--- src/rtl/text_line_drawer_if.sv ---
`default_nettype none
// ============================================================================
// Module      : text_line_drawer_if
// Description : Job bus between text_line_drawer (master) and symbol_drawer
//               (slave). One job = pixel position, symbol code and cursor
//               flags, handed over with a start/ready handshake. The master
//               keeps the job fields stable for the whole job.
// Signals     : sd_start        master->slave  one-cycle job launch
//               sd_ready        slave->master  drawer idle
//               sd_x, sd_y      master->slave  top-left pixel of the cell
//               sd_symbol       master->slave  symbol code
//               sd_cursor_left  master->slave  caret on the cell's left edge
//               sd_cursor_right master->slave  caret on the cell's right edge
// Revision    : 1.0 - initial release
// ============================================================================
interface text_line_drawer_if #(
    parameter int X_WIDTH      = 10,
    parameter int Y_WIDTH      = 9,
    parameter int SYMBOL_WIDTH = 7
);
    logic                    sd_start;
    logic                    sd_ready;
    logic [X_WIDTH-1:0]      sd_x;
    logic [Y_WIDTH-1:0]      sd_y;
    logic [SYMBOL_WIDTH-1:0] sd_symbol;
    logic                    sd_cursor_left;
    logic                    sd_cursor_right;

    modport master (
        output sd_start, sd_x, sd_y, sd_symbol, sd_cursor_left, sd_cursor_right,
        input  sd_ready
    );

    modport slave (
        input  sd_start, sd_x, sd_y, sd_symbol, sd_cursor_left, sd_cursor_right,
        output sd_ready
    );
endinterface
`default_nettype wire

--- src/rtl/text_line_drawer.sv ---
`default_nettype none
// ============================================================================
// Module      : text_line_drawer
// Description : Renders one line of text from a small symbol buffer by
//               issuing one symbol_drawer job per character. The pen moves
//               15 pixels right per symbol; a symbol whose 15x20 cell does
//               not fit on screen ends the line and raises o_clipped.
//               Optional macro TEXT_LINE_DRAWER_WRAP_EN: a symbol that runs
//               off the right edge wraps to x=0 of the next row instead;
//               only the bottom edge then clips.
// Ports       : clk, rst_n        clock, asynchronous active-low reset
//               i_start/o_ready   line request handshake
//               o_done            one-cycle pulse at end of line
//               o_clipped         last line stopped at a screen edge
//               i_origin_x/_y     pixel position of the first symbol
//               i_length          symbols to draw (clamped to MAX_LENGTH)
//               i_cursor_en/_pos  caret enable / caret index
//               o_text_addr       text buffer read address
//               i_text_data       text buffer data (1-cycle sync read)
//               sd                job bus to symbol_drawer (master side)
// Revision    : 1.0 - initial release
// ============================================================================
module text_line_drawer #(
    parameter  int SYMBOL_WIDTH      = 7,
    parameter  int HOR_ACTIVE_PIXELS = 640,
    parameter  int VER_ACTIVE_PIXELS = 480,
    parameter  int MAX_LENGTH        = 32,
    localparam int X_WIDTH           = $clog2(HOR_ACTIVE_PIXELS),
    localparam int Y_WIDTH           = $clog2(VER_ACTIVE_PIXELS),
    localparam int LEN_WIDTH         = $clog2(MAX_LENGTH + 1),
    localparam int ADDR_WIDTH        = $clog2(MAX_LENGTH)
) (
    input  logic                    clk,
    input  logic                    rst_n,
    input  logic                    i_start,
    output logic                    o_ready,
    output logic                    o_done,
    output logic                    o_clipped,
    input  logic [X_WIDTH-1:0]      i_origin_x,
    input  logic [Y_WIDTH-1:0]      i_origin_y,
    input  logic [LEN_WIDTH-1:0]    i_length,
    input  logic                    i_cursor_en,
    input  logic [LEN_WIDTH-1:0]    i_cursor_pos,
    output logic [ADDR_WIDTH-1:0]   o_text_addr,
    input  logic [SYMBOL_WIDTH-1:0] i_text_data,
    text_line_drawer_if.master      sd
);

    localparam logic [2:0] c_IDLE  = 3'd0;
    localparam logic [2:0] c_FETCH = 3'd1;
    localparam logic [2:0] c_WAIT  = 3'd2;
    localparam logic [2:0] c_ISSUE = 3'd3;
    localparam logic [2:0] c_DRAW  = 3'd4;
    localparam logic [2:0] c_DONE  = 3'd5;

    localparam logic [LEN_WIDTH-1:0] c_max_len   = LEN_WIDTH'(MAX_LENGTH);
    localparam logic [LEN_WIDTH-1:0] c_len_one   = LEN_WIDTH'(1);
    localparam logic [X_WIDTH:0]     c_cell_w    = (X_WIDTH+1)'(15);
    localparam logic [X_WIDTH+1:0]   c_cell_w_ex = (X_WIDTH+2)'(15);
    localparam logic [X_WIDTH+1:0]   c_hor_limit = (X_WIDTH+2)'(HOR_ACTIVE_PIXELS);
    localparam logic [Y_WIDTH+1:0]   c_cell_h    = (Y_WIDTH+2)'(20);
    localparam logic [Y_WIDTH+1:0]   c_ver_limit = (Y_WIDTH+2)'(VER_ACTIVE_PIXELS);

    logic [2:0]              r_state;
    logic [LEN_WIDTH-1:0]    r_len;
    logic                    r_cursor_en;
    logic [LEN_WIDTH-1:0]    r_cursor_pos;
    logic [LEN_WIDTH-1:0]    r_idx;
    logic [X_WIDTH:0]        r_cur_x;
    logic [Y_WIDTH:0]        r_cur_y;
    logic                    r_clipped;
    logic                    r_draw_first;
    logic [X_WIDTH-1:0]      r_sd_x;
    logic [Y_WIDTH-1:0]      r_sd_y;
    logic [SYMBOL_WIDTH-1:0] r_sd_symbol;
    logic                    r_sd_cursor_left;
    logic                    r_sd_cursor_right;

    logic [LEN_WIDTH-1:0]    w_len_clamped;
    logic [LEN_WIDTH-1:0]    w_idx_next;
    logic                    w_x_fail;
    logic [Y_WIDTH+1:0]      w_y_base;
    logic [X_WIDTH:0]        w_x_eff;
    logic [Y_WIDTH+1:0]      w_y_eff;
    logic                    w_y_fail;
    logic                    w_clip;

    assign w_len_clamped = (i_length > c_max_len) ? c_max_len : i_length;
    assign w_idx_next    = r_idx + c_len_one;

    // Pen tests are done one bit wider than the pen so the sums never wrap.
    assign w_x_fail = ({1'b0, r_cur_x} + c_cell_w_ex) > c_hor_limit;
    assign w_y_base = {1'b0, r_cur_y};

`ifdef TEXT_LINE_DRAWER_WRAP_EN
    // A cell hanging off the right edge moves to the start of the next row;
    // the bottom-edge test is applied to that relocated position.
    assign w_x_eff = w_x_fail ? '0 : r_cur_x;
    assign w_y_eff = w_x_fail ? (w_y_base + c_cell_h) : w_y_base;
    assign w_clip  = w_y_fail;
`else
    assign w_x_eff = r_cur_x;
    assign w_y_eff = w_y_base;
    assign w_clip  = w_x_fail | w_y_fail;
`endif

    assign w_y_fail = (w_y_eff + c_cell_h) > c_ver_limit;

    always_ff @(posedge clk or negedge rst_n) begin
        if (!rst_n) begin
            r_state           <= c_IDLE;
            r_len             <= '0;
            r_cursor_en       <= 1'b0;
            r_cursor_pos      <= '0;
            r_idx             <= '0;
            r_cur_x           <= '0;
            r_cur_y           <= '0;
            r_clipped         <= 1'b0;
            r_draw_first      <= 1'b0;
            r_sd_x            <= '0;
            r_sd_y            <= '0;
            r_sd_symbol       <= '0;
            r_sd_cursor_left  <= 1'b0;
            r_sd_cursor_right <= 1'b0;
        end else begin
            case (r_state)
                c_IDLE: begin
                    if (i_start) begin
                        r_len        <= w_len_clamped;
                        r_cursor_en  <= i_cursor_en;
                        r_cursor_pos <= i_cursor_pos;
                        r_idx        <= '0;
                        r_cur_x      <= {1'b0, i_origin_x};
                        r_cur_y      <= {1'b0, i_origin_y};
                        r_clipped    <= 1'b0;
                        r_state      <= c_FETCH;
                    end
                end
                c_FETCH: begin
                    // The read address already equals idx, so the buffer
                    // samples it at the end of this cycle.
                    if (r_idx == r_len) begin
                        r_state <= c_DONE;
                    end else if (w_clip) begin
                        r_clipped <= 1'b1;
                        r_state   <= c_DONE;
                    end else begin
                        r_cur_x <= w_x_eff;
                        r_cur_y <= w_y_eff[Y_WIDTH:0];
                        r_state <= c_WAIT;
                    end
                end
                c_WAIT: begin
                    // Job fields are frozen here and stay put until DRAW exits.
                    r_sd_symbol       <= i_text_data;
                    r_sd_x            <= r_cur_x[X_WIDTH-1:0];
                    r_sd_y            <= r_cur_y[Y_WIDTH-1:0];
                    r_sd_cursor_left  <= r_cursor_en & (r_idx == r_cursor_pos);
                    r_sd_cursor_right <= r_cursor_en & (w_idx_next == r_cursor_pos);
                    r_state           <= c_ISSUE;
                end
                c_ISSUE: begin
                    if (sd.sd_ready) begin
                        r_draw_first <= 1'b1;
                        r_state      <= c_DRAW;
                    end
                end
                c_DRAW: begin
                    // The drawer's ready is still high in the cycle right
                    // after the launch, so that cycle is not trusted.
                    r_draw_first <= 1'b0;
                    if (!r_draw_first && sd.sd_ready) begin
                        r_idx   <= w_idx_next;
                        r_cur_x <= r_cur_x + c_cell_w;
                        r_state <= c_FETCH;
                    end
                end
                c_DONE: begin
                    r_state <= c_IDLE;
                end
                default: begin
                    r_state <= c_IDLE;
                end
            endcase
        end
    end

    assign o_ready     = (r_state == c_IDLE);
    assign o_done      = (r_state == c_DONE);
    assign o_clipped   = r_clipped;
    assign o_text_addr = r_idx[ADDR_WIDTH-1:0];

    assign sd.sd_start        = (r_state == c_ISSUE) & sd.sd_ready;
    assign sd.sd_x            = r_sd_x;
    assign sd.sd_y            = r_sd_y;
    assign sd.sd_symbol       = r_sd_symbol;
    assign sd.sd_cursor_left  = r_sd_cursor_left;
    assign sd.sd_cursor_right = r_sd_cursor_right;

endmodule
`default_nettype wire

--- src/flat_wrapper.sv ---
// flat-port wrapper written by rule: the top's interface ports become plain ports
module text_line_drawer_flat 
#(
    parameter  int SYMBOL_WIDTH      = 7,
    parameter  int HOR_ACTIVE_PIXELS = 640,
    parameter  int VER_ACTIVE_PIXELS = 480,
    parameter  int MAX_LENGTH        = 32,
    localparam int X_WIDTH           = $clog2(HOR_ACTIVE_PIXELS),
    localparam int Y_WIDTH           = $clog2(VER_ACTIVE_PIXELS),
    localparam int LEN_WIDTH         = $clog2(MAX_LENGTH + 1),
    localparam int ADDR_WIDTH        = $clog2(MAX_LENGTH)
)
  (clk, rst_n, i_start, o_ready, o_done, o_clipped, i_origin_x, i_origin_y, i_length, i_cursor_en, i_cursor_pos, o_text_addr, i_text_data, sd_sd_start, sd_sd_x, sd_sd_y, sd_sd_symbol, sd_sd_cursor_left, sd_sd_cursor_right, sd_sd_ready);
  text_line_drawer_if #(.X_WIDTH((10)), .Y_WIDTH((9)), .SYMBOL_WIDTH(SYMBOL_WIDTH)) sd_i ();
  input  logic clk;
  input  logic rst_n;
  input  logic i_start;
  output logic o_ready;
  output logic o_done;
  output logic o_clipped;
  input  logic [X_WIDTH-1:0] i_origin_x;
  input  logic [Y_WIDTH-1:0] i_origin_y;
  input  logic [LEN_WIDTH-1:0] i_length;
  input  logic i_cursor_en;
  input  logic [LEN_WIDTH-1:0] i_cursor_pos;
  output logic [ADDR_WIDTH-1:0] o_text_addr;
  input  logic [SYMBOL_WIDTH-1:0] i_text_data;
  output wire logic [$bits(sd_i.sd_start)-1:0] sd_sd_start;
  output wire logic [$bits(sd_i.sd_x)-1:0] sd_sd_x;
  output wire logic [$bits(sd_i.sd_y)-1:0] sd_sd_y;
  output wire logic [$bits(sd_i.sd_symbol)-1:0] sd_sd_symbol;
  output wire logic [$bits(sd_i.sd_cursor_left)-1:0] sd_sd_cursor_left;
  output wire logic [$bits(sd_i.sd_cursor_right)-1:0] sd_sd_cursor_right;
  input wire logic [$bits(sd_i.sd_ready)-1:0] sd_sd_ready;
  assign sd_sd_start = sd_i.sd_start;
  assign sd_sd_x = sd_i.sd_x;
  assign sd_sd_y = sd_i.sd_y;
  assign sd_sd_symbol = sd_i.sd_symbol;
  assign sd_sd_cursor_left = sd_i.sd_cursor_left;
  assign sd_sd_cursor_right = sd_i.sd_cursor_right;
  assign sd_i.sd_ready = sd_sd_ready;
  text_line_drawer #(.SYMBOL_WIDTH(SYMBOL_WIDTH), .HOR_ACTIVE_PIXELS(HOR_ACTIVE_PIXELS), .VER_ACTIVE_PIXELS(VER_ACTIVE_PIXELS), .MAX_LENGTH(MAX_LENGTH)) u_core (.clk(clk), .rst_n(rst_n), .i_start(i_start), .o_ready(o_ready), .o_done(o_done), .o_clipped(o_clipped), .i_origin_x(i_origin_x), .i_origin_y(i_origin_y), .i_length(i_length), .i_cursor_en(i_cursor_en), .i_cursor_pos(i_cursor_pos), .o_text_addr(o_text_addr), .i_text_data(i_text_data), .sd(sd_i));
endmodule
--- config.mk ---
export PLATFORM = asap7
export DESIGN_NAME = text_line_drawer_flat
export DESIGN_NICKNAME = d
export VERILOG_FILES = /design/src/rtl/text_line_drawer_if.sv /design/src/rtl/text_line_drawer.sv /design/src/flat_wrapper.sv
export SDC_FILE = /design/constraint.sdc
export NUM_CORES = 1
export LEC_CHECK = 0
export BUFFER_PORTS_ARGS = -buffer_cell BUFx2_ASAP7_75t_R
export CORE_MARGIN = 2
export CORE_UTILIZATION = 30
export CORNER = BC
export CTS_CLUSTER_SIZE = 28
export DETAILED_ROUTE_END_ITERATION = 7
export PLACE_DENSITY_LB_ADDON = 0.2
export SLEW_MARGIN = 10
export SYNTH_ARGS = -nofsm -noshare
export SYNTH_HDL_FRONTEND = slang
export SYNTH_SLANG_ARGS = --single-unit
export TNS_END_PERCENT = 30
--- constraint.sdc ---
# times in ps, capacitances in fF
create_clock -name clk -period 160 [get_ports clk]
set_input_delay 24 -clock clk [delete_from_list [all_inputs] [get_ports clk]]
set_output_delay 24 -clock clk [all_outputs]
set_load 1 [all_outputs]
--- asap7_excerpts/config.mk ---
# Excerpt of asap7/config.mk
# The design's config.mk overrides what is set with ?=.
export DONT_USE_CELLS          = *x1p*_ASAP7* *xp*_ASAP7*
export DONT_USE_CELLS          += SDF* ICG*
export IO_PLACER_H             ?= M4
export IO_PLACER_V             ?= M5
export PLACE_DENSITY ?= 0.60
export MIN_ROUTING_LAYER       ?= M2
export MIN_CLK_ROUTING_LAYER   ?= M4
export MAX_ROUTING_LAYER       ?= M7
--- asap7_excerpts/tech.lef ---
# Excerpt of asap7/lef/asap7_tech_1x_201209.lef
LAYER M1
  TYPE ROUTING ;
  DIRECTION VERTICAL ;
  PITCH 0.036 ;
  WIDTH 0.018 ;
END M1
LAYER M2
  TYPE ROUTING ;
  DIRECTION HORIZONTAL ;
  WIDTH 0.018 ;
  PITCH 0.045 0.036 ;
END M2
LAYER M3
  TYPE ROUTING ;
  DIRECTION VERTICAL ;
  PITCH 0.036 ;
  WIDTH 0.018 ;
END M3
LAYER M4
  TYPE ROUTING ;
  DIRECTION HORIZONTAL ;
  PITCH 0.048 ;
  WIDTH 0.024 ;
END M4
LAYER M5
  TYPE ROUTING ;
  DIRECTION VERTICAL ;
  PITCH 0.048 ;
  WIDTH 0.024 ;
END M5
LAYER M6
  TYPE ROUTING ;
  DIRECTION HORIZONTAL ;
  PITCH 0.064 ;
  WIDTH 0.032 ;
END M6
LAYER M7
  TYPE ROUTING ;
  DIRECTION VERTICAL ;
  PITCH 0.064 ;
  WIDTH 0.032 ;
  TYPE ROUTING ;
  DIRECTION VERTICAL ;
END M7
# Excerpt of asap7/lef/asap7sc7p5t_28_R_1x_220121a.lef
SITE asap7sc7p5t
  CLASS CORE ;
  SIZE 0.054 BY 0.270 ;
END asap7sc7p5t
--- asap7_excerpts/setRC.tcl ---
# Excerpt of asap7/setRC.tcl
# Resistance in kohm and capacitance in fF, per um of wire. Final timing uses extracted values instead.
set_layer_rc -layer M2 -resistance 4.62311E-02 -capacitance 1.84542E-01
set_layer_rc -layer M3 -resistance 3.63251E-02 -capacitance 1.53955E-01
set_layer_rc -layer M4 -resistance 2.03083E-02 -capacitance 1.89434E-01
set_layer_rc -layer M5 -resistance 1.93005E-02 -capacitance 1.71593E-01
set_layer_rc -layer M6 -resistance 1.18619E-02 -capacitance 1.76146E-01
set_layer_rc -layer M7 -resistance 1.25311E-02 -capacitance 1.47030E-01
set_wire_rc -signal -resistance 3.23151E-02 -capacitance 1.73323E-01
set_wire_rc -clock -resistance 5.13971E-02 -capacitance 1.44549E-01
--- asap7_excerpts/cells.lib ---
/* An excerpt, not the whole library; the values are those that the flow read. It holds, for a
   selection of cell families, the type with the most instances after synthesis (run 1). Some cells
   of the worst setup path after synthesis (run 1) are included. Delay tables are given for some
   arcs of that path. Further tables are examples, with their first few index points only. All files
   have the units and conditions of the first. Other cells, attributes and tables are omitted. */
/* asap7/lib/NLDM/asap7sc7p5t_AO_RVT_FF_nldm_211120.lib.gz */
library (asap7sc7p5t_AO_RVT_FF_nldm_211120) {
  delay_model : table_lookup;
  capacitive_load_unit (1,ff);
  leakage_power_unit : "1pW";
  time_unit : "1ps";
  voltage_unit : "1V";
  nom_temperature : 0;
  nom_voltage : 0.77;
  operating_conditions (PVT_0P77V_0C) {
    process : 1;
    temperature : 0;
    voltage : 0.77;
  }
  cell (AO21x1_ASAP7_75t_R) {
    area : 0.08748;
    leakage_power () {
      value : 82.0151;
    }
    pin (Y) {
      direction : output;
      function : "(A1 * A2) + (B)";
    }
    pin (A1) {
      direction : input;
      capacitance : 0.620008;
    }
    pin (A2) {
      direction : input;
      capacitance : 0.634173;
    }
    pin (B) {
      direction : input;
      capacitance : 0.634463;
    }
  }
}
/* asap7/lib/NLDM/asap7sc7p5t_INVBUF_RVT_FF_nldm_220122.lib.gz */
library (asap7sc7p5t_INVBUF_RVT_FF_nldm_211120) {
  lu_table_template (delay_template_7x7_x1) {
    variable_1 : input_net_transition;
    variable_2 : total_output_net_capacitance;
  }
  cell (INVx1_ASAP7_75t_R) {
    area : 0.04374;
    leakage_power () {
      value : 32.6162;
    }
    pin (Y) {
      direction : output;
      function : "!A";
    }
    pin (A) {
      direction : input;
      capacitance : 0.683716;
    }
  }
  cell (INVx8_ASAP7_75t_R) {
    area : 0.1458;
    pin (Y) {
      direction : output;
      function : "!A";
      timing () {
        related_pin : "A";
        timing_sense : negative_unate;
        timing_type : combinational;
        cell_fall (delay_template_7x7_x1) {
          index_1 ("5, 10, 20, 40, 80, 160, 320");
          index_2 ("5.76, 11.52, 23.04, 46.08, 92.16, 184.32, 368.64");
          values ( \
            "4.8366, 6.60901, 10.0944, 17.0118, 30.8468, 58.4511, 113.725", \
            "6.00234, 8.15963, 11.6302, 18.565, 32.3696, 59.9552, 115.215", \
            "7.46872, 10.2705, 14.617, 21.7422, 35.5869, 63.1421, 118.314", \
            "9.21473, 13.0636, 18.8687, 27.6651, 41.8459, 69.6262, 124.826", \
            "11.3809, 16.4368, 24.1004, 35.7921, 53.5807, 82.2473, 137.566", \
            "13.6528, 20.3483, 30.635, 45.8845, 69.8465, 105.861, 163.251", \
            "15.2067, 24.2794, 37.967, 58.9775, 90.5901, 137.762, 209.505" \
          );
        }
      }
    }
    pin (A) {
      direction : input;
      capacitance : 5.12139;
    }
  }
}
/* asap7/lib/NLDM/asap7sc7p5t_SIMPLE_RVT_FF_nldm_211120.lib.gz */
library (asap7sc7p5t_SIMPLE_RVT_FF_nldm_250407) {
  lu_table_template (delay_template_7x7) {
    variable_1 : input_net_transition;
    variable_2 : total_output_net_capacitance;
  }
  cell (AND2x4_ASAP7_75t_R) {
    area : 0.1458;
    pin (Y) {
      direction : output;
      function : "(A * B)";
      timing () {
        related_pin : "B";
        timing_sense : positive_unate;
        timing_type : combinational;
        cell_fall (delay_template_7x7) {
          index_1 ("5, 10, 20, 40, 80, 160, 320");
          index_2 ("2.88, 5.76, 11.52, 23.04, 46.08, 92.16, 184.32");
          values ( \
            "13.4097, 15.6306, 19.4285, 26.3921, 39.9107, 66.7914, 120.504", \
            "15.0591, 17.2763, 21.0805, 28.056, 41.5883, 68.4676, 122.182", \
            "18.1853, 20.4022, 24.2237, 31.2055, 44.7275, 71.606, 125.311", \
            "22.8465, 25.1844, 29.1194, 36.151, 49.6807, 76.5876, 130.276", \
            "29.4255, 31.9446, 36.0334, 43.1891, 56.745, 83.6354, 137.277", \
            "38.9114, 41.6978, 46.0951, 53.4062, 66.9431, 93.8218, 147.538", \
            "52.9285, 56.0654, 60.989, 68.76, 82.4156, 109.209, 162.919" \
          );
        }
      }
    }
    pin (A) {
      direction : input;
      capacitance : 1.12829;
    }
    pin (B) {
      direction : input;
      capacitance : 1.0873;
    }
  }
  cell (NOR2x1_ASAP7_75t_R) {
    area : 0.08748;
    pin (Y) {
      direction : output;
      function : "(!A * !B)";
      timing () {
        related_pin : "B";
        timing_sense : negative_unate;
        timing_type : combinational;
        cell_rise (delay_template_7x7) {
          index_1 ("5, 10, 20, 40, 80, 160, 320");
          index_2 ("0.72, 1.44, 2.88, 5.76, 11.52, 23.04, 46.08");
          values ( \
            "5.97304, 7.93538, 11.7201, 19.1487, 33.8854, 63.3077, 122.093", \
            "7.35075, 9.4301, 13.2457, 20.7021, 35.4657, 64.9064, 123.721", \
            "9.11875, 11.9025, 16.3684, 23.8618, 38.6546, 68.128, 126.977", \
            "11.4874, 15.1058, 20.9371, 30.0901, 45.1159, 74.5354, 133.43", \
            "14.5919, 19.3293, 27.0275, 39.0425, 57.5385, 87.6138, 146.398", \
            "18.7822, 24.9336, 34.8863, 50.7146, 75.1764, 112.421, 172.605", \
            "24.3169, 32.3296, 45.2711, 65.9873, 98.0907, 147.468, 222.148" \
          );
        }
      }
    }
    pin (A) {
      direction : input;
      capacitance : 1.08944;
    }
    pin (B) {
      direction : input;
      capacitance : 1.10419;
    }
  }
}
/* asap7/lib/NLDM/asap7sc7p5t_SEQ_RVT_FF_nldm_220123.lib */
library (asap7sc7p5t_SEQ_RVT_FF_nldm_220123) {
  power_lut_template (passive_power_template_7x1) {
    variable_1 : input_transition_time;
  }
  cell (DFFASRHQNx1_ASAP7_75t_R) {
    area : 0.37908;
    leakage_power () {
      value : 190.671;
    }
    pin (QN) {
      direction : output;
      function : "IQN";
    }
    pin (CLK) {
      direction : input;
      capacitance : 0.503152;
      internal_power () {
        when : "(!D * !RESETN * !SETN * !QN)";
        rise_power (passive_power_template_7x1) {
          index_1 ("5, 10");
          values ( \
            "0.3345, 0.32966" \
          );
        }
      }
    }
    pin (D) {
      direction : input;
      capacitance : 0.623429;
    }
    pin (RESETN) {
      direction : input;
      capacitance : 0.802909;
    }
    pin (SETN) {
      direction : input;
      capacitance : 1.16446;
    }
    ff (IQN,IQNN) {
      clear : "!SETN";
      clocked_on : "CLK";
      next_state : "!D";
      preset : "!RESETN";
    }
  }
}
Yosys cells after proc, flatten, opt, wreduce, memory -nomap -nowiden
Index checks and enable logic that the tools add are counted.

storage, ports and cells
  flip-flop bits (word level) = 72
  bits in latches = 0
  bits in writable memories = 0
  ROM bits = 0
  bits of input ports = 43
  output and inout bits = 37
  word-level logic and storage cells = 68
  memories = 0

operators by class
  add/subtract/negate cells = 4
  $mul = 0
  div/mod/pow operators = 0
  magnitude comparators = 3
  eq/ne operators = 13
  shifts and indexed selects = 0
  muxes and demuxes = 19
  bitwise operators = 4
  reduce and logical (&&, ||, !) cells = 11

operator list
  operator                                                                            number
  11-bit two-way mux                                                                  2
  11-bit case mux with 2 select lines                                                 1
  6-bit == test                                                                       3
  6-bit two-way mux                                                                   3
  3-bit two-way mux                                                                   5
  3-bit case mux with 5 select lines                                                  1
  11-bit by 4-bit adder with 12-bit output (second input constant)                    1
  12-bit by 10-bit greater-than comparator with 1-bit output (second input constant)  1
  6-bit case mux with 2 select lines                                                  1
  11-bit by 4-bit adder with 11-bit output (second input constant)                    1
  11-bit by 9-bit greater-than comparator with 1-bit output (second input constant)   1
  9-bit by 5-bit adder with 10-bit output (second input constant)                     1
  6-bit by 1-bit adder with 6-bit output (second input constant)                      1
  3-bit by 2-bit == test with 1-bit output (second input constant)                    2
  3-bit == test (second input constant)                                               2
  6-bit greater-than comparator (second input constant)                               1
  2-bit inequality test (second input constant)                                       3
  3-bit AND reduction                                                                 2
  2-bit nonzero test                                                                  3
  1-bit two-way mux                                                                   4
  2-bit by 1-bit inequality test with 1-bit output (second input constant)            2
  1-bit case mux with 2 select lines                                                  2
  2-bit AND reduction                                                                 2
  4-bit AND reduction                                                                 1
  other kinds (6)                                                                     8

Logic depth before layout (Yosys ltp)
Gate-level depths: netlist (run 1).

  depth in word-level cells = 6
  depth in mapped cells = 8
  depth with buffers taken out = 6

Least setup slack after synthesis (run 1)
Ideal clock, no wire load.

  path kind = register to register
  from = reg u_core.r_state[0]
  to = reg u_core.r_cur_y[8]
  library setup time = 14.8 ps
  arrival time = 168.4 ps
  required time = 145.2 ps
  path slack = -23.2 ps
  cell stages (with the launch flop) = 8
  path buffers = 1
  period minus slack after synthesis = 183.2 ps
  cells stage by stage = DFFASRHQNx1 -> AND2x4 -> NAND2x2 -> INVx8 -> AND2x4 -> BUFx3 -> NOR2x1 -> AO21x1

between the ends
  longest elaborated chain between the ends = 2

ends and longest elaborated chain
  what                                  RTL line                 source
  start, declared                       text_line_drawer.sv:64   logic [2:0] r_state;
  start signal, assigned                text_line_drawer.sv:111  r_state <= c_IDLE;
  start signal, assigned                text_line_drawer.sv:136  r_state <= c_FETCH;
  start signal, assigned                text_line_drawer.sv:143  r_state <= c_DONE;
  3-bit zero test                       text_line_drawer.sv:126  case (r_state)
  2-bit AND reduction (no source line)  -
  end signal, assigned                  text_line_drawer.sv:134  r_cur_y <= {1'b0, i_origin_y};
  end signal, assigned                  text_line_drawer.sv:149  r_cur_y <= w_y_eff[Y_WIDTH:0];
  end, declared                         text_line_drawer.sv:70   logic [Y_WIDTH:0] r_cur_y;

No other way between the ends.
A chain may end at the register's enable or synchronous reset.

Worst setup path after layout (run 1)
  from = reg u_core.r_state[1]
  to = out o_ready

between the ends
  longest elaborated chain between the ends = 1

ends and longest elaborated chain
  what             RTL line                 source
  3-bit zero test  text_line_drawer.sv:188  assign o_ready = (r_state == c_IDLE);
  end, declared    flat_wrapper.sv:18       output logic o_ready;

No other way between the ends.

Use of the excerpt's cells after synthesis (run 1)
cells by type
  library cell      number  area (um^2)
  DFFASRHQNx1       72      27.294
  INVx1             54      2.362
  AO21x1            43      3.762
  NOR2x1            23      2.012
  AND2x4            2       0.292
  INVx8             1       0.146
  other types (34)  200     21.228
  all cells         395     57.095

Slew, load and delay along the worst setup path after synthesis (run 1)
Ideal clock, no wire load.

launch
  path kind = register to register
  clock arrival at the launching flip-flop = 0.0 ps

arcs
  library cell  timing arc  transitions  input slew (ps)  load capacitance (fF)  cell delay (ps)
  DFFASRHQNx1   CLK->QN     rise->fall   0.0              5.74                   54.8
  AND2x4        A->Y        fall->fall   40.4             4.57                   25.8
  NAND2x2       B->Y        fall->rise   10.2             8.03                   17.2
  INVx8         A->Y        rise->fall   29.5             7.58                   9.3
  AND2x4        B->Y        fall->fall   11.5             5.77                   17.8
  BUFx3         A->Y        fall->fall   10.7             11.02                  22.7
  NOR2x1        B->Y        fall->rise   21.2             0.63                   8.9
  AO21x1        B->Y        rise->rise   11.6             0.62                   11.9

at the end point
  arrival time = 168.4 ps
  required time = 145.2 ps
  path slack = -23.2 ps

==> flow_summary.toml, run 1 <==
[outcome]
outcome = "finished, violations left"
violations = "setup timing"

[floorplanning]
rows = 50
die_h_um = 17.8
start_util_pct = 30.8
die-area_um2 = 317
core_area_um2 = 185
ioPinCount = 80
die_w_um = 17.8

[place]
io_buffers = 79
gp_congestion = 0.576
dp_hpwl_mm = 1.09
placed_area_um2 = 74.1
pre_cts_ws_ps = -16.1

[timing]
fmax_mhz = 5130
relSlewSlack_pct = 86.7
rsz0062_at_grt = "yes"
hold_viol_final = 0
setup_slack_ps = -35.0
drv_slew = 0
period_share_pct = 122
setup_viol = 77
fin_skew_ps = 2.97
fin_setup_tns_ps = -1190
worst_pin_slew_ps = 42.5
layout_min_cycle_time_ps = 195

[final_layout]
drive_gt1_share_pct = 51.0
num-fill-cells = 962
areaGrowthSynthToFinish_pct = 47.5
seq_area_um2 = 27.3
multiInputGateArea_um2 = 25.5
antenna_cells = 0
finish.net_count = 724
fin_util_pct = 45.5
final_cell_area_um2 = 84.2

[synth]
ys_seq_area_share_pct = 47.8
yosysWarnings = 1
ys_top_cells_by_count = "72 x DFFASRHQNx1, 54 x INVx1, 43 x AO21x1, 33 x OA21x2, 23 x NOR2x1"
synth.distinct_cells = 40
synth-async-reset-ratio_pct = 100
syn_area_um2 = 57.1
synth-main-ff-cell = "DFFASRHQNx1"
yosys_register_bits = 72
yosys.area.top_type = "DFFASRHQNx1"
post-synth-top-count-cell = "DFFASRHQNx1"
synth_area_leaders = "DFFASRHQNx1 48%, AO21x1 6.6%, OA21x2 5.9%, INVx1 4.1%, NOR2x1 3.5%"
synth_cells = 395
synthDominantCellAreaShare_pct = 47.8
avgSynthCellArea_um2 = 0.145

[global_routing]
grtUsagem4_pct = 1.77
gr-total-overflow = 0
grt_max_degree = 25
grt_pass1_wl_mm = 2.27
use_m2_pct = 12.6
grtUsagem3_pct = 10.6
track_usage_pct = 5.52
busiest_layer = "M2"
grt_pass1_vias = 4350

[cts]
cts_made_buffers = 9
clockRootBuffer = "BUFx4"
cts_sinks = 72
clk_pin_slew_worst_paths_ps = 19
insertion_delay_ps = 48
cts_buffer_depth = 2
tritoncts = "built"
htreeDepth = 3

[flow_run]
max-cap-violations = 0

[critical_path]
crit_end = "o_ready"
r2r_setup_slack_ps = -29
path_depth = 6
crit_buf_inv = 4
r2r_end = "u_core.r_len[5]$_DFFE_PN0P_"
reg2reg_depth = 9
r2r_start = "u_core.r_state[1]$_DFFE_PN0P_"
cpMaxStageDelayCell = "DFFASRHQNx1"
crit_type = "flop to output port"
cp_top_family = "buffers and inverters"
cp.required_ps = 136
arrival_ps = 171
endpoint_kind = "output port"
slowest_delay_ps = 44
crit_start = "u_core.r_state[1]$_DFFE_PN0P_"
path_max_fanout = 4
cp-start-kind = "flop"
crit_path_frequent_cell = "BUFx6f"
cp_cell_sequence = "BUFx6f -> AND2x4 -> NAND2x2 -> INVx8 -> BUFx12f -> BUFx6f"

[pwr]
power.leakage_nw = 47.7
peakVddDrop_v = 0.00979
power_mw = 4.60
power_density_nw_per_um2 = 54600

[drt]
first_iter_violations = 120
routed_via_density = 5.94
wirelength_mm = 1.45
ant_nets = 0
first_pass_iters = 3
route.detailed.drc = 0
wire_per_inst_um = 1.84
vias = 4669

[min_path]
hold_path_class = "primary input to async pin"
[worst min path at each step]
stage / startpoint / endpoint / slack [ps] / depth (start not counted)
4_1_cts: i_origin_x[4] / u_core.r_cur_x[4]$_DFFE_PN0P_ / 2 / 3
3_3_place_gp: rst_n / u_core.r_cur_x[5]$_DFFE_PN0P_ / 30 / 1
6_report: rst_n / u_core.r_cur_x[3]$_DFFE_PN0P_ / 2 / 3
2_1_floorplan: rst_n / u_core.o_clipped$_DFFE_PN0P_ / 7 / 0
5_1_grt: i_origin_x[4] / u_core.r_cur_x[4]$_DFFE_PN0P_ / 1 / 3
3_5_place_dp: rst_n / u_core.r_cur_x[1]$_DFFE_PN0P_ / 31 / 1
[placed cells by master (no fill, tap or decap), types with 12 or more instances in the layout]
cell type,instances
DFFASRHQNx1,72
BUFx6f,19
BUFx2,125
NAND2x1,21
OR3x1,14
AO21x1,42
TIEHIx1,72
BUFx3,76
OAI21x1,12
INVx1,47
NOR2x1,17
OA21x2,33
[per-layer routing]
metal  wire length, um  part of all wire [%]
M7                   0                     0
M3                 684                    47
M6                   0                     0
M5                  64                   4.4
M2                 599                    41
M4                 101                   7.0
[flip-flops by register name, indices dropped and copies added, names as in the netlist]
name	cells
u_core.r_cursor_en	1
u_core.sd.sd_y	9
u_core.r_idx	6
u_core.r_cursor_pos	6
u_core.r_draw_first	1
u_core.o_clipped	1
u_core.r_cur_y	9
u_core.r_cur_x	11
u_core.r_len	6
u_core.sd.sd_symbol	7
u_core.r_state	3
u_core.sd.sd_x	10
u_core.sd.sd_cursor_left	1
u_core.sd.sd_cursor_right	1
[where the power goes]
group | internal (mW) | switching [mW]
logic | 1.62 | 1.20
clock network | 0.239 | 0.273
registers | 1.10 | 0.168
[final cells by class]
class                      count  share of cell area [%]
clock inverter                 5                   0.519
clock buffer                  11                    1.64
timing repair buffer         230                    24.6
multi-input combinational    240                    30.2
inverter                      56                    3.39
tap                          100                    3.46
sequential                    72                    32.4
tie                           72                    3.74
[timing repair]
action / in CTS / in global routing
endpoints found under the setup margin: 79 / 79
endpoints found under the hold margin: 47 / 0
setup buffers: 17 / 0
gates resized for setup: 61 / 8
cloned: 4 / 0
hold buffers: 52 / 0
pin swaps: 18 / 5
[worst register-to-register path, stage delays in order, from the launching register on]
cell	delay, ps
DFFASRHQNx1	44
BUFx6f	18
AND2x4	16
NAND2x2	13
INVx8	7
BUFx6f	15
AND2x4	20
BUFx12f	21
NOR2x2	10
AO21x1	11
[stage by stage]
| stage | std cells | hold WS (ps) |
|---|---|---|
| finish | 786 | 2.28 |
| global route | 786 | 1.04 |
| CTS | 786 | 1.81 |
| detailed placement | 698 | 30.8 |
| global placement | 698 | 30.5 |
| floorplan | 466 | 7.10 |
[kinds of logic after synthesis]
| group | count (synthesis) | synth area share [%] |
|---|---|---|
| AO/OA/AOI/OAI | 115 | 21.2 |
| XOR/XNOR | 15 | 4.24 |
| buffers and inverters | 83 | 8.96 |
| flip-flops | 72 | 47.8 |
| other | 1 | 0.0766 |
| AND/OR/NAND/NOR | 109 | 17.7 |
No activity file was read; power rests on OpenSTA's default activity.
==> run 2: changes to the inputs <==
--- a/config.mk
+++ b/config.mk
@@ -11,6 +11,7 @@
 export CORNER = BC
 export CTS_CLUSTER_SIZE = 28
 export DETAILED_ROUTE_END_ITERATION = 7
+export HOLD_SLACK_MARGIN = 15.0
 export PLACE_DENSITY_LB_ADDON = 0.2
 export SLEW_MARGIN = 10
 export SYNTH_ARGS = -nofsm -noshare
==> constraint.sdc (replaced) <==
# times in ps, capacitances in fF
create_clock -name clk -period 200 [get_ports clk]
set_input_delay 30 -clock clk [delete_from_list [all_inputs] [get_ports clk]]
set_output_delay 30 -clock clk [all_outputs]
set_load 1 [all_outputs]
==> flow_summary.toml, run 2 (synthesis results as in run 1) <==
[final_layout]
areaGrowthSynthToFinish_pct = 37.9
fin_util_pct = 42.5
top_register = "u_core.r_cur_x"
final_cell_mix = "160 x BUFx2, 72 x DFFASRHQNx1, 72 x TIEHIx1, 52 x INVx1, 43 x AO21x1"
finish.net_count = 693
antenna_cells = 0
final_common_cell = "BUFx2"
drive_gt1_share_pct = 46.6
final_cell_area_um2 = 78.7
largest_register_ffs = 11

[place]
pre_cts_ws_ps = -1.02
gp_congestion = 0.543
placed_area_um2 = 68.8
io_buffers = 79
dp_hpwl_um = 996

[timing]
fmax_mhz = 5100
period_share_pct = 98.1
hold_viol_final = 0
rsz0062_at_grt = "yes"
relSlewSlack_pct = 79.5
worst_pin_slew_ps = 65.7
fin_worst_hold_slack_ps = 17.6
layout_min_cycle_time_ps = 196
setup_slack_ps = 3.78
setup_viol = 0
fin_skew_ps = 3.41
drv_slew = 0
fin_setup_tns_ps = 0

[cts]
insertion_delay_ps = 49
htreeDepth = 3
cts_made_buffers = 9
clockRootBuffer = "BUFx4"
tritoncts = "built"
clk_pin_slew_worst_paths_ps = 19
cts_sinks = 72
cts_buffer_depth = 2

[global_routing]
grt_max_degree = 46
grt_pass1_wl_mm = 2.14
track_usage_pct = 5.22
gr-total-overflow = 0
grt_pass1_vias = 4106

[drt]
ant_nets = 0
routed_via_density = 5.86
vias = 4423
wire_per_inst_um = 1.78
wirelength_mm = 1.35
route.detailed.drc = 0
first_iter_violations = 78
first_pass_iters = 3

[critical_path]
arrival_ps = 239
crit_type = "flop to flop"
cp-start-kind = "flop"
cp.required_ps = 243
endpoint_kind = "flop"
path_max_fanout = 7

[floorplanning]
die_h_um = 17.8
die_w_um = 17.8
rows = 50
ioPinCount = 80
core_area_um2 = 185
start_util_pct = 30.8
die-area_um2 = 317

[min_path]
hold_path_class = "primary input to flop"

[flow_run]
max-cap-violations = 0

[pwr]
peakVddDrop_v = 0.00812
power.leakage_nw = 40.4
power_density_nw_per_um2 = 41500

[outcome]
outcome = "completed"
-- run 2: changes by cell type in the layout (fill, tap and decap cells not counted), moves of 4 or more --
| cell | previous run | this run |
|---|---|---|
| BUFx2 | 125 | 160 |
| NOR2x2 | 6 | 0 |
| INVx1 | 47 | 52 |
| BUFx12f | 7 | 3 |
| NOR2x1 | 17 | 23 |
| BUFx6f | 19 | 3 |
| BUFx3 | 76 | 33 |
-- run 2: power breakdown --
group / internal (mW) / switching [mW]
registers: 0.881 / 0.175
logic: 1.01 / 0.818
clock network: 0.170 / 0.215
total: 2.06 / 1.21
-- run 2: what timing repair did --
| item | 4_1_cts | 5_1_grt |
|---|---|---|
| hold endpoints to repair | 57 | 3 |
| gates resized for setup | 6 | 10 |
| hold buffers | 81 | 3 |
| setup endpoints to repair | 13 | 17 |
| pin swaps | 1 | 3 |
| setup buffers | 13 | 2 |
-- run 2: metrics by stage --
step	total power, mW	cells
2_1_floorplan	2.39	466
3_3_place_gp	2.71	640
3_5_place_dp	2.72	640
4_1_cts	3.24	750
5_1_grt	3.40	755
6_report	3.26	755
-- run 2: metal layers --
layer  vias up  wire length [um]  global-route usage (%)
M1        1743                 -                       -
M7           -                 0                       0
M2        2433               568                    12.0
M5           0                60                    2.06
M6           0                 0                       0
M4          53                97                    1.76
M3         194               620                    9.77
-- run 2: final timing paths --
path / from / cells past startpoint / to / slack, ps
worst min register to register: u_core.r_len[4]$_DFFE_PN0P_ / 1 / u_core.r_len[4]$_DFFE_PN0P_ / 39
min in group asynchronous: rst_n / 4 / u_core.sd.sd_symbol[1]$_DFFE_PN0P_ / 20
worst max register to register: u_core.r_state[2]$_DFFE_PN0P_ / 6 / u_core.r_cur_x[9]$_DFFE_PN0P_ / 4
worst min-delay path: i_text_data[2] / 4 / u_core.sd.sd_symbol[2]$_DFFE_PN0P_ / 18
worst max-delay path: u_core.r_state[2]$_DFFE_PN0P_ / 6 / u_core.r_cur_x[9]$_DFFE_PN0P_ / 4
max in group asynchronous: rst_n / 4 / u_core.r_len[2]$_DFFE_PN0P_ / 152
-- run 2: critical path, stage by stage (launching register included) --
cell         delay [ps]
DFFASRHQNx1          53
BUFx6f               18
BUFx3                18
AO211x2              22
OR4x1                32
OR3x1                22
OA211x2              25
-- run 2: cell type report --
cell class / count / area, um2
multi-input combinational: 239 / 24.7
inverter: 56 / 2.68
clock buffer: 11 / 1.27
tie: 72 / 3.15
sequential: 72 / 27.3
fill: 998 / 106
clock inverter: 5 / 0.467
timing repair buffer: 200 / 16.2
tap: 100 / 2.92
